===== src/rtl/mem_arbiter.sv =====
`default_nettype none
// +--------------------------------------------------------------------------+
// | mem_arbiter: shares one single-port synchronous RAM between CPU and DMA. |
// | Revision: 1.0                                                            |
// +--------------------------------------------------------------------------+
module mem_arbiter #(
   parameter int ADDR_W     = 10,
   parameter int DATA_W     = 32,
   parameter int STARVE_MAX = 4,
   parameter int RR_MODE    = 0
) (
   input  logic              clk,
   input  logic              rst_n,
   input  logic              cpu_req,
   input  logic              cpu_we,
   input  logic [ADDR_W-1:0] cpu_addr,
   input  logic [DATA_W-1:0] cpu_wdata,
   output logic              cpu_gnt,
   output logic              cpu_rvalid,
   output logic [DATA_W-1:0] cpu_rdata,
   input  logic              dma_req,
   input  logic              dma_we,
   input  logic [ADDR_W-1:0] dma_addr,
   input  logic [DATA_W-1:0] dma_wdata,
   output logic              dma_gnt,
   output logic              dma_rvalid,
   output logic [DATA_W-1:0] dma_rdata,
   output logic              mem_we,
   output logic [ADDR_W-1:0] mem_addr,
   output logic [DATA_W-1:0] mem_din,
   input  logic [DATA_W-1:0] mem_dout
);

   localparam logic       c_OWNER_CPU  = 1'b0;
   localparam logic       c_OWNER_DMA  = 1'b1;
   localparam logic [3:0] c_STARVE_MAX = 4'(STARVE_MAX);

   logic [3:0] r_starve_cnt;
   logic       r_last_owner;
   logic       r_rd_pend;
   logic       r_rd_owner;

   logic       w_dma_wins_tie;
   logic       w_cpu_gnt;
   logic       w_dma_gnt;
   logic [3:0] w_starve_nxt;

   always_comb begin
      w_dma_wins_tie = 1'b0;
      if (RR_MODE != 0)
         w_dma_wins_tie = (r_last_owner == c_OWNER_CPU);
      else
         w_dma_wins_tie = (r_starve_cnt >= c_STARVE_MAX);
   end

   always_comb begin
      w_cpu_gnt = cpu_req;
      w_dma_gnt = dma_req;
      if (cpu_req && dma_req) begin
         w_cpu_gnt = !w_dma_wins_tie;
         w_dma_gnt = w_dma_wins_tie;
      end
   end

   // Counter only runs while DMA is actively being denied; saturates at the limit.
   always_comb begin
      w_starve_nxt = 4'd0;
      if (dma_req && !w_dma_gnt)
         w_starve_nxt = (r_starve_cnt >= c_STARVE_MAX) ? c_STARVE_MAX : r_starve_cnt + 4'd1;
   end

   always_ff @(posedge clk or negedge rst_n) begin
      if (!rst_n) begin
         r_starve_cnt <= 4'd0;
         r_last_owner <= c_OWNER_DMA;
         r_rd_pend    <= 1'b0;
         r_rd_owner   <= c_OWNER_CPU;
      end else begin
         r_starve_cnt <= w_starve_nxt;
         if (w_cpu_gnt || w_dma_gnt)
            r_last_owner <= w_dma_gnt ? c_OWNER_DMA : c_OWNER_CPU;
         r_rd_pend  <= (w_cpu_gnt && !cpu_we) || (w_dma_gnt && !dma_we);
         r_rd_owner <= w_dma_gnt ? c_OWNER_DMA : c_OWNER_CPU;
      end
   end

   // Idle cycles leave the CPU address/data on the RAM bus.
   assign mem_we   = w_dma_gnt ? dma_we    : (w_cpu_gnt && cpu_we);
   assign mem_addr = w_dma_gnt ? dma_addr  : cpu_addr;
   assign mem_din  = w_dma_gnt ? dma_wdata : cpu_wdata;

   assign cpu_gnt    = w_cpu_gnt;
   assign dma_gnt    = w_dma_gnt;
   assign cpu_rvalid = r_rd_pend && (r_rd_owner == c_OWNER_CPU);
   assign dma_rvalid = r_rd_pend && (r_rd_owner == c_OWNER_DMA);
   assign cpu_rdata  = cpu_rvalid ? mem_dout : '0;
   assign dma_rdata  = dma_rvalid ? mem_dout : '0;

endmodule
`default_nettype wire


===== config.mk =====
export PLATFORM = asap7
export DESIGN_NAME = mem_arbiter
export DESIGN_NICKNAME = d
export VERILOG_FILES = /design/src/rtl/mem_arbiter.sv
export SDC_FILE = /design/constraint.sdc
export NUM_CORES = 1
export LEC_CHECK = 0
export BUFFER_PORTS_ARGS = -buffer_cell BUFx2_ASAP7_75t_R
export CORE_ASPECT_RATIO = 0.7
export CORE_UTILIZATION = 28
export CORNER = TC
export CTS_CLUSTER_SIZE = 8
export DETAILED_ROUTE_END_ITERATION = 8
export HOLD_SLACK_MARGIN = 6.0
export PLACE_DENSITY_LB_ADDON = 0.3
export SLEW_MARGIN = 20
export SYNTH_ARGS = -nofsm -noshare
export SYNTH_HDL_FRONTEND = slang
export SYNTH_SLANG_ARGS = --single-unit

===== constraint.sdc =====
# times in ps, capacitances in fF
create_clock -name clk -period 215 [get_ports clk]
set_clock_uncertainty 5 [all_clocks]
set_input_delay 32.25 -clock clk [delete_from_list [all_inputs] [get_ports clk]]
set_output_delay 32.25 -clock clk [all_outputs]
set_load 2 [all_outputs]

==> results of run 1 <==
-- cells by family after synthesis --
| logic type | Yosys count |
|---|---|
| compound gates | 45 |
| xor+xnor | 1 |
| buf+inv | 28 |
| flops | 5 |
| other cells | 1 |
| simple gates | 113 |
-- layer usage --
metal  part of all wire  vias to the layer above
M5                 0.14                        0
M6                    0                        0
M3                 0.43                      330
M7                    0                        -
M2                 0.30                     1509
M4                 0.13                      163
M1                    -                     1167
-- stage by stage --
stage	instances	TNS [ps]	area, sq um	utilization
CTS	488	-4289	43.9	0.700
detailed placement	470	-531	36.8	0.588
finish	488	-4352	44.5	0.710
global route	488	-5112	44.5	0.710
floorplan	197	-213	18.6	-
global placement	470	-403	36.8	0.588
-- registers in the layout (all words and copies together) (netlist names) --
register / count
r_rd_owner: 1
r_rd_pend: 1
r_starve_cnt: 3
-- worst max-delay path by stage --
stage,startpoint,end,cells after the start
after floorplan,r_starve_cnt[2],mem_addr[4],4
after global placement,r_starve_cnt[2],mem_din[30],5
after detailed placement,r_starve_cnt[2],mem_din[17],5
after CTS,r_starve_cnt[2],mem_din[17],5
after global routing,r_starve_cnt[2],mem_din[30],5
final,r_starve_cnt[2],mem_din[27],5
-- final cells by class --
cell class,count,area share
Timing Repair Buffer,261,0.548
Multi-Input combinational cell,159,0.356
Sequential cell,5,0.0426
Tap cell,48,0.0315
Clock buffer,4,0.00951
Inverter,6,0.00722
Tie cell,5,0.00492
-- power by group through the flow --
stage | clock network [mW] | registers (mW) | logic (mW)
2_1_floorplan | 0 | 0.0208 | 0.0853
3_3_place_gp | 0 | 0.0206 | 0.170
3_5_place_dp | 0 | 0.0207 | 0.171
4_1_cts | 0.0467 | 0.0204 | 0.204
5_1_grt | 0.0480 | 0.0204 | 0.216
6_report | 0.0465 | 0.0203 | 0.209
-- layout by cell type, fill, tap and decap left out --
cell	n
AND4x2	2
AND2x4	27
AO21x1	42
AND3x1	74
BUFx12f	3
DFFASRHQNx1	5
BUFx2	126
BUFx10	1
OR4x2	1
NOR2x1	1
AND2x2	6
NAND2x2	2
AO32x1	2
BUFx6f	48
BUFx3	87
XOR2x2	1
INVx3	1
OA21x2	1
INVx1	3
TIEHIx1	5
INVx2	2
-- tightest hold or removal path: cells and delay by family --
| kind | cells | cell delay [ps] |
|---|---|---|
| buf+inv | 3 | 52 |
-- repair_timing --
item | 4_1_cts | 5_1_grt
pin swaps | 58 | 14
endpoints found under the hold margin | 5 | 0
setup buffers | 4 | 2
resized for setup | 198 | 18
endpoints found under the setup margin | 111 | 112
hold buffers | 2 | 0
gates cloned | 8 | 0
==> qor.yml, run 1 <==
synth.top_cell.area_share: 0.350
tightestPinTransition_ps: 50.6
n_antenna_cell: 0
wl_mm: 1.10
die_y_um: 8.80
synth_xor_area_frac: 0.00868
yosys.area_share.simple: 0.546
clkSinkCount: 5
rows: 24
crit_required_ps: 178
ir_worst_vdd_mv: 1.85
cp_slowest_stage_delay_ps: 69
ys_dominant_reg_cell: "DFFASRHQNx1"
rsz0062_at_grt: "true"
worst-setup-path-type: "flop to primary output"
seq_area_frac_synth: 0.103
dp_hpwl_um: 815
gp_congestion: 0.694
combPwrFrac: 0.758
use_m4: 0.0413
die_area_sq_um: 103
p_leak_nw: 55.3
endpoint_kind: "primary output"
clk_pin_slew_ps: 15
nNetsFinal: 563
wl_m4_um: 140
m3_usage: 0.226
status: "complete, but fails checks"
synth_area_sq_um: 18.5
cap_violations: 0
timing.fmax_mhz: 3700
worst-r2r-cell-count: 5
cp_max_fo: 13
r2r-end: "r_starve_cnt[2]"
grt.overflow.total: 0
power_density_nw_per_um2: 6200
internal_power_uw: 175
startpoint_type: "flop"
chipWidth_um: 11.7
clkLatencyLatePin_ps: 37
fin_ws_ps: -55.6
start_util: 0.295
drc_errors: 0
busiest_layer: "M2"
crit-reg2reg-launch: "r_starve_cnt[2]"
grt_usage: 0.121
nFillCells: 343
finalPower_uw: 276
dp_slack_ps: -15.3
fin_crit_sh: 1.26
fin_crit_ps: 271
switching_share: 0.364
grt_first_pass_wirelength_mm: 1.59
wl_m2_um: 332
critical-path-slowest-cell: "DFFASRHQNx1"
drv_slew: 0
avgSynthCellArea_sq_um: 0.0957
core_sq_um: 62.6
ys_warn_count: 1
synthTopCellsByArea: "AND3x1 35%, AO21x1 20%, AND2x2 16%"
grt_max_degree: 34
antenna_left: 0
power.switching_uw: 100
htreeDepth: 1
io_pins: 233
synth_top_area_cell: "AND3x1"
wire_per_inst_um: 2.26
path_buf_inv: 2
globalRoutem2Util: 0.240
via_count: 3169
max_slew_margin: 0.842
ys_top_cells_by_count: "74 x AND3x1, 42 x AO21x1, 33 x AND2x2"
cts-root-buf: "BUFx2"
initialDrtViolationCount: 95
drive_gt1_frac: 0.700
cts_tree: "built"
synthArstFlopShare: 1.00
area_growth_pct: 141
yosys.area_share.adder: 0
via_per_inst: 6.49
clk_path_buf_depth: 2
regArea_sq_um: 1.90
yosysMostFrequentCell: "AND3x1"
port_buffers: 232
crit_chain: "NAND2x2 -> BUFx6f -> AND3x1 -> AO21x1 -> BUFx3"
finalHoldViolCount: 0
first_global_vias: 3025
hold_ws_ps: 13.1
failed_checks: "negative setup slack"
hold_class: "input pin to asynchronous set/reset pin"
dr_wl_m3_um: 477
multi_input_area_sq_um: 15.8
sequentialPowerShare: 0.074
arrival_ps: 233
drtPass1Iterations: 4
synth-compound-area-share: 0.217
synthCells: 193
ys_types: 18
synth_comb_area_leader: "simple AND/OR/NAND/NOR gates"
setup_violations: 111
critPathTopFamily: "flip-flops"
clkPwrFrac: 0.169
ys_ff_latch: 5
ff2ff_setup_slack_ps: 3
numCtsBuffers: 3
Note: power is estimated with default switching activity, not from simulation.
==> run 2: changes to the inputs <==
--- a/config.mk
+++ b/config.mk
@@ -13,6 +13,7 @@
 export DETAILED_ROUTE_END_ITERATION = 8
 export HOLD_SLACK_MARGIN = 6.0
 export PLACE_DENSITY_LB_ADDON = 0.3
+export SKIP_CTS_REPAIR_TIMING = 1
 export SLEW_MARGIN = 20
 export SYNTH_ARGS = -nofsm -noshare
 export SYNTH_HDL_FRONTEND = slang
==> qor.yml, run 2 (synthesized netlist as in run 1, its figures left out) <==
clk_pin_slew_ps: 16
worst-setup-path-type: "flop to primary output"
layout_commonest_cell: "BUFx2"
antenna_left: 0
clkSinkCount: 5
cp_max_fo: 14
drc_errors: 0
clk_path_buf_depth: 2
largest_reg_flops: 3
die_area_sq_um: 103
via_per_inst: 6.50
tightestPinTransition_ps: 54.4
max_slew_margin: 0.830
rows: 24
chipWidth_um: 11.7
endpoint_kind: "primary output"
startpoint_type: "flop"
htreeDepth: 1
top_regs: "r_starve_cnt x3, r_rd_owner x1, r_rd_pend x1"
core_sq_um: 62.6
hold_class: "input pin to asynchronous set/reset pin"
die_y_um: 8.80
placed_cell_area_sq_um: 36.8
p_leak_nw: 56.1
via_count: 3167
start_util: 0.295
finalHoldViolCount: 0
fin_crit_ps: 271
cap_violations: 0
nFillCells: 347
first_global_vias: 2745
failed_checks: "negative setup slack"
wl_mm: 1.11
grt.overflow.total: 0
arrival_ps: 234
wire_per_inst_um: 2.28
nNetsFinal: 562
drive_gt1_frac: 0.702
finalPower_uw: 278
final_cell_mix: "132 x BUFx2, 77 x BUFx3, 74 x AND3x1, 51 x BUFx6f, 42 x AO21x1"
status: "complete, but fails checks"
port_buffers: 232
initialDrtViolationCount: 62
crit_required_ps: 178
clkLatencyLatePin_ps: 37
rsz0062_at_grt: "true"
worst-r2r-cell-count: 4
grt_max_degree: 34
timing.fmax_mhz: 3690
grt_first_pass_wirelength_mm: 1.37
numCtsBuffers: 3
crit-reg2reg-launch: "r_starve_cnt[2]"
dp_slack_ps: -15.3
setup_violations: 111
grt_usage: 0.102
gp_congestion: 0.694
cts_tree: "built"
drv_slew: 0
regArea_sq_um: 1.90
io_pins: 233
ir_worst_vdd_mv: 1.92
cts-root-buf: "BUFx2"
dp_hpwl_um: 815
n_antenna_cell: 0
area_growth_pct: 143
fin_ws_ps: -56.3
top_register: "r_starve_cnt"
fin_util: 0.716
multi_input_area_sq_um: 16.2
fin_crit_sh: 1.26
drtPass1Iterations: 2
power_density_nw_per_um2: 6190
ff2ff_setup_slack_ps: 21
r2r-end: "r_starve_cnt[2]"
finalInstanceArea_sq_um: 44.9
[run 2: cell types whose count changed in the layout (fill, tap and decap cells not counted), sizes merged]
cell / delta
BUF: -1
[run 2: how the worst max path moves through the flow]
stage / from / to / depth (start not counted)
global placement: r_starve_cnt[2] / mem_din[30] / 5
floorplan: r_starve_cnt[2] / mem_addr[4] / 4
global route: r_starve_cnt[2] / mem_din[3] / 5
CTS: r_starve_cnt[2] / mem_din[17] / 5
finish: r_starve_cnt[2] / mem_din[24] / 5
detailed placement: r_starve_cnt[2] / mem_din[17] / 5
[run 2: through the flow]
| stage | hold slack (ps) | TNS, ps | cells |
|---|---|---|---|
| after detailed placement | 23.9 | -531 | 470 |
| after global routing | 13.2 | -5395 | 487 |
| after floorplan | 6.09 | -213 | 197 |
| after CTS | -18.0 | -4080 | 474 |
| final | 12.3 | -4756 | 487 |
| after global placement | 23.6 | -403 | 470 |
[run 2: layout make-up]
cell class                 count  area share
clock buffer                   4     0.00942
inverter                       6     0.00715
multi-input combinational    159       0.362
sequential                     5      0.0422
tap                           48      0.0312
tie                            5     0.00487
timing repair buffer         260       0.543
[run 2: metal layers]
layer | global-route usage | wire length (um)
M5 | 0.0787 | 138
M4 | 0.0440 | 157
M3 | 0.177 | 505
M6 | 0 | 0
M2 | 0.205 | 310
M7 | 0 | 0
[run 2: where the power goes]
group	leakage (nW)	internal, mW	total (mW)	switching (mW)
Combinational	54.8	0.123	0.210	0.0871
Clock	0.512	0.0336	0.0471	0.0135
Sequential	0.774	0.0192	0.0206	0.00135
[run 2: worst max-delay path, stage by stage, from the launching register on]
cell	delay, ps
DFFASRHQNx1	69
NAND2x2	32
BUFx6f	29
AND3x1	27
AO21x1	17
BUFx3	19
==> run 3: changes to the inputs <==
--- a/config.mk
+++ b/config.mk
@@ -7,9 +7,10 @@
 export LEC_CHECK = 0
 export BUFFER_PORTS_ARGS = -buffer_cell BUFx2_ASAP7_75t_R
 export CORE_ASPECT_RATIO = 0.7
+export CORE_MARGIN = 2
 export CORE_UTILIZATION = 28
 export CORNER = TC
-export CTS_CLUSTER_SIZE = 8
+export CTS_CLUSTER_SIZE = 16
 export DETAILED_ROUTE_END_ITERATION = 8
 export HOLD_SLACK_MARGIN = 6.0
 export PLACE_DENSITY_LB_ADDON = 0.3
==> qor.yml, run 3 (synthesized netlist as in run 1, its figures left out) <==
grt_first_pass_wirelength_mm: 1.63
arrival_ps: 238
top_register: "r_starve_cnt"
fin_crit_ps: 275
cts_tree: "built"
finalHoldViolCount: 0
via_per_inst: 6.42
tightestPinTransition_ps: 50.1
via_count: 3178
nNetsFinal: 570
grt_max_degree: 36
die_area_sq_um: 148
cts-root-buf: "BUFx2"
nFillCells: 328
startpoint_type: "flop"
layout_commonest_cell: "BUFx2"
drv_slew: 0
ir_worst_vdd_mv: 1.42
final_cell_mix: "147 x BUFx2, 78 x BUFx3, 74 x AND3x1, 42 x AO21x1, 40 x BUFx6f"
drive_gt1_frac: 0.705
first_global_vias: 2737
start_util: 0.297
n_antenna_cell: 0
finalInstanceArea_sq_um: 45.0
status: "complete, but fails checks"
hold_class: "input pin to asynchronous set/reset pin"
dp_hpwl_mm: 1.04
area_growth_pct: 144
max_slew_margin: 0.843
regArea_sq_um: 1.90
setup_violations: 111
drtPass1Iterations: 4
crit_required_ps: 178
cp_max_fo: 28
dp_cells: 471
io_pins: 233
top_regs: "r_starve_cnt x3, r_rd_owner x1, r_rd_pend x1"
clkSinkCount: 5
rsz0062_at_grt: "true"
p_leak_nw: 55.6
gp_congestion: 0.577
chipWidth_um: 13.7
die_y_um: 10.8
timing.fmax_mhz: 3640
setup_tns_ps: -4976
clk_pin_slew_ps: 12
endpoint_kind: "primary output"
grt_usage: 0.0878
wl_mm: 1.35
placed_cell_area_sq_um: 37.1
antenna_left: 0
failed_checks: "negative setup slack"
fin_ws_ps: -59.9
drc_errors: 0
clkLatencyLatePin_ps: 36
port_buffers: 232
final_cell_count_no_fill: 495
numCtsBuffers: 3
rows: 24
core_sq_um: 62.3
cap_violations: 0
grt.overflow.total: 0
clk_path_buf_depth: 2
fin_crit_sh: 1.28
largest_reg_flops: 3
power_density_nw_per_um2: 5860
worst-setup-path-type: "flop to primary output"
htreeDepth: 1
multi_input_area_sq_um: 16.0
initialDrtViolationCount: 49
wire_per_inst_um: 2.73
run 3: final cells by class:
type,count,share of cell area
repair buffers,268,0.553
multi-input cells,159,0.356
flip-flops and latches,5,0.0421
well taps,48,0.0311
clock buffers,4,0.00648
inverters,6,0.00648
tie cells,5,0.00486
run 3: metrics by stage:
step / hold slack [ps] / setup WS, ps / power [mW] / util
3_5_place_dp: 23.6 / -19.3 / 0.196 / 0.595
2_1_floorplan: 6.09 / -5.60 / 0.106 / -
4_1_cts: -16.3 / -60.6 / 0.226 / 0.600
5_1_grt: 15.9 / -65.2 / 0.274 / 0.722
3_3_place_gp: 23.2 / -17.4 / 0.195 / 0.595
6_report: 15.2 / -59.9 / 0.264 / 0.722
run 3: worst max-delay path, cell delays in order (launching register included):
cell,delay [ps]
DFFASRHQNx1,68
NAND2x2,31
BUFx12f,27
AND3x1,28
AO21x1,19
BUFx3,20
run 3: per-layer routing:
layer,part of all wire,wire [um],vias to the layer above,GRT usage
M7,0,0,-,0
M6,0,0,0,0
M5,0.17,229,0,0.0860
M4,0.13,175,173,0.0540
M3,0.42,568,340,0.151
M2,0.28,377,1484,0.149
M1,-,-,1181,-
run 3: final timing paths:
path | slack, ps | startpoint | cells after the start | end
worst max register to register | 16 | r_starve_cnt[2] | 5 | r_rd_owner
max in group asynchronous | 174 | rst_n | 3 | r_rd_pend
worst max-delay path | -60 | r_starve_cnt[2] | 5 | mem_din[19]
worst min-delay path | 15 | rst_n | 3 | r_starve_cnt[0]
worst min register to register | 63 | r_starve_cnt[1] | 2 | r_starve_cnt[2]
min in group clk | 18 | cpu_we | 3 | r_rd_pend
run 3: where the power goes:
part / internal (mW) / total [mW] / switching [mW]
sequential: 0.0193 / 0.0208 / 0.00146
clock: 0.0186 / 0.0296 / 0.0111
combinational: 0.124 / 0.213 / 0.0892
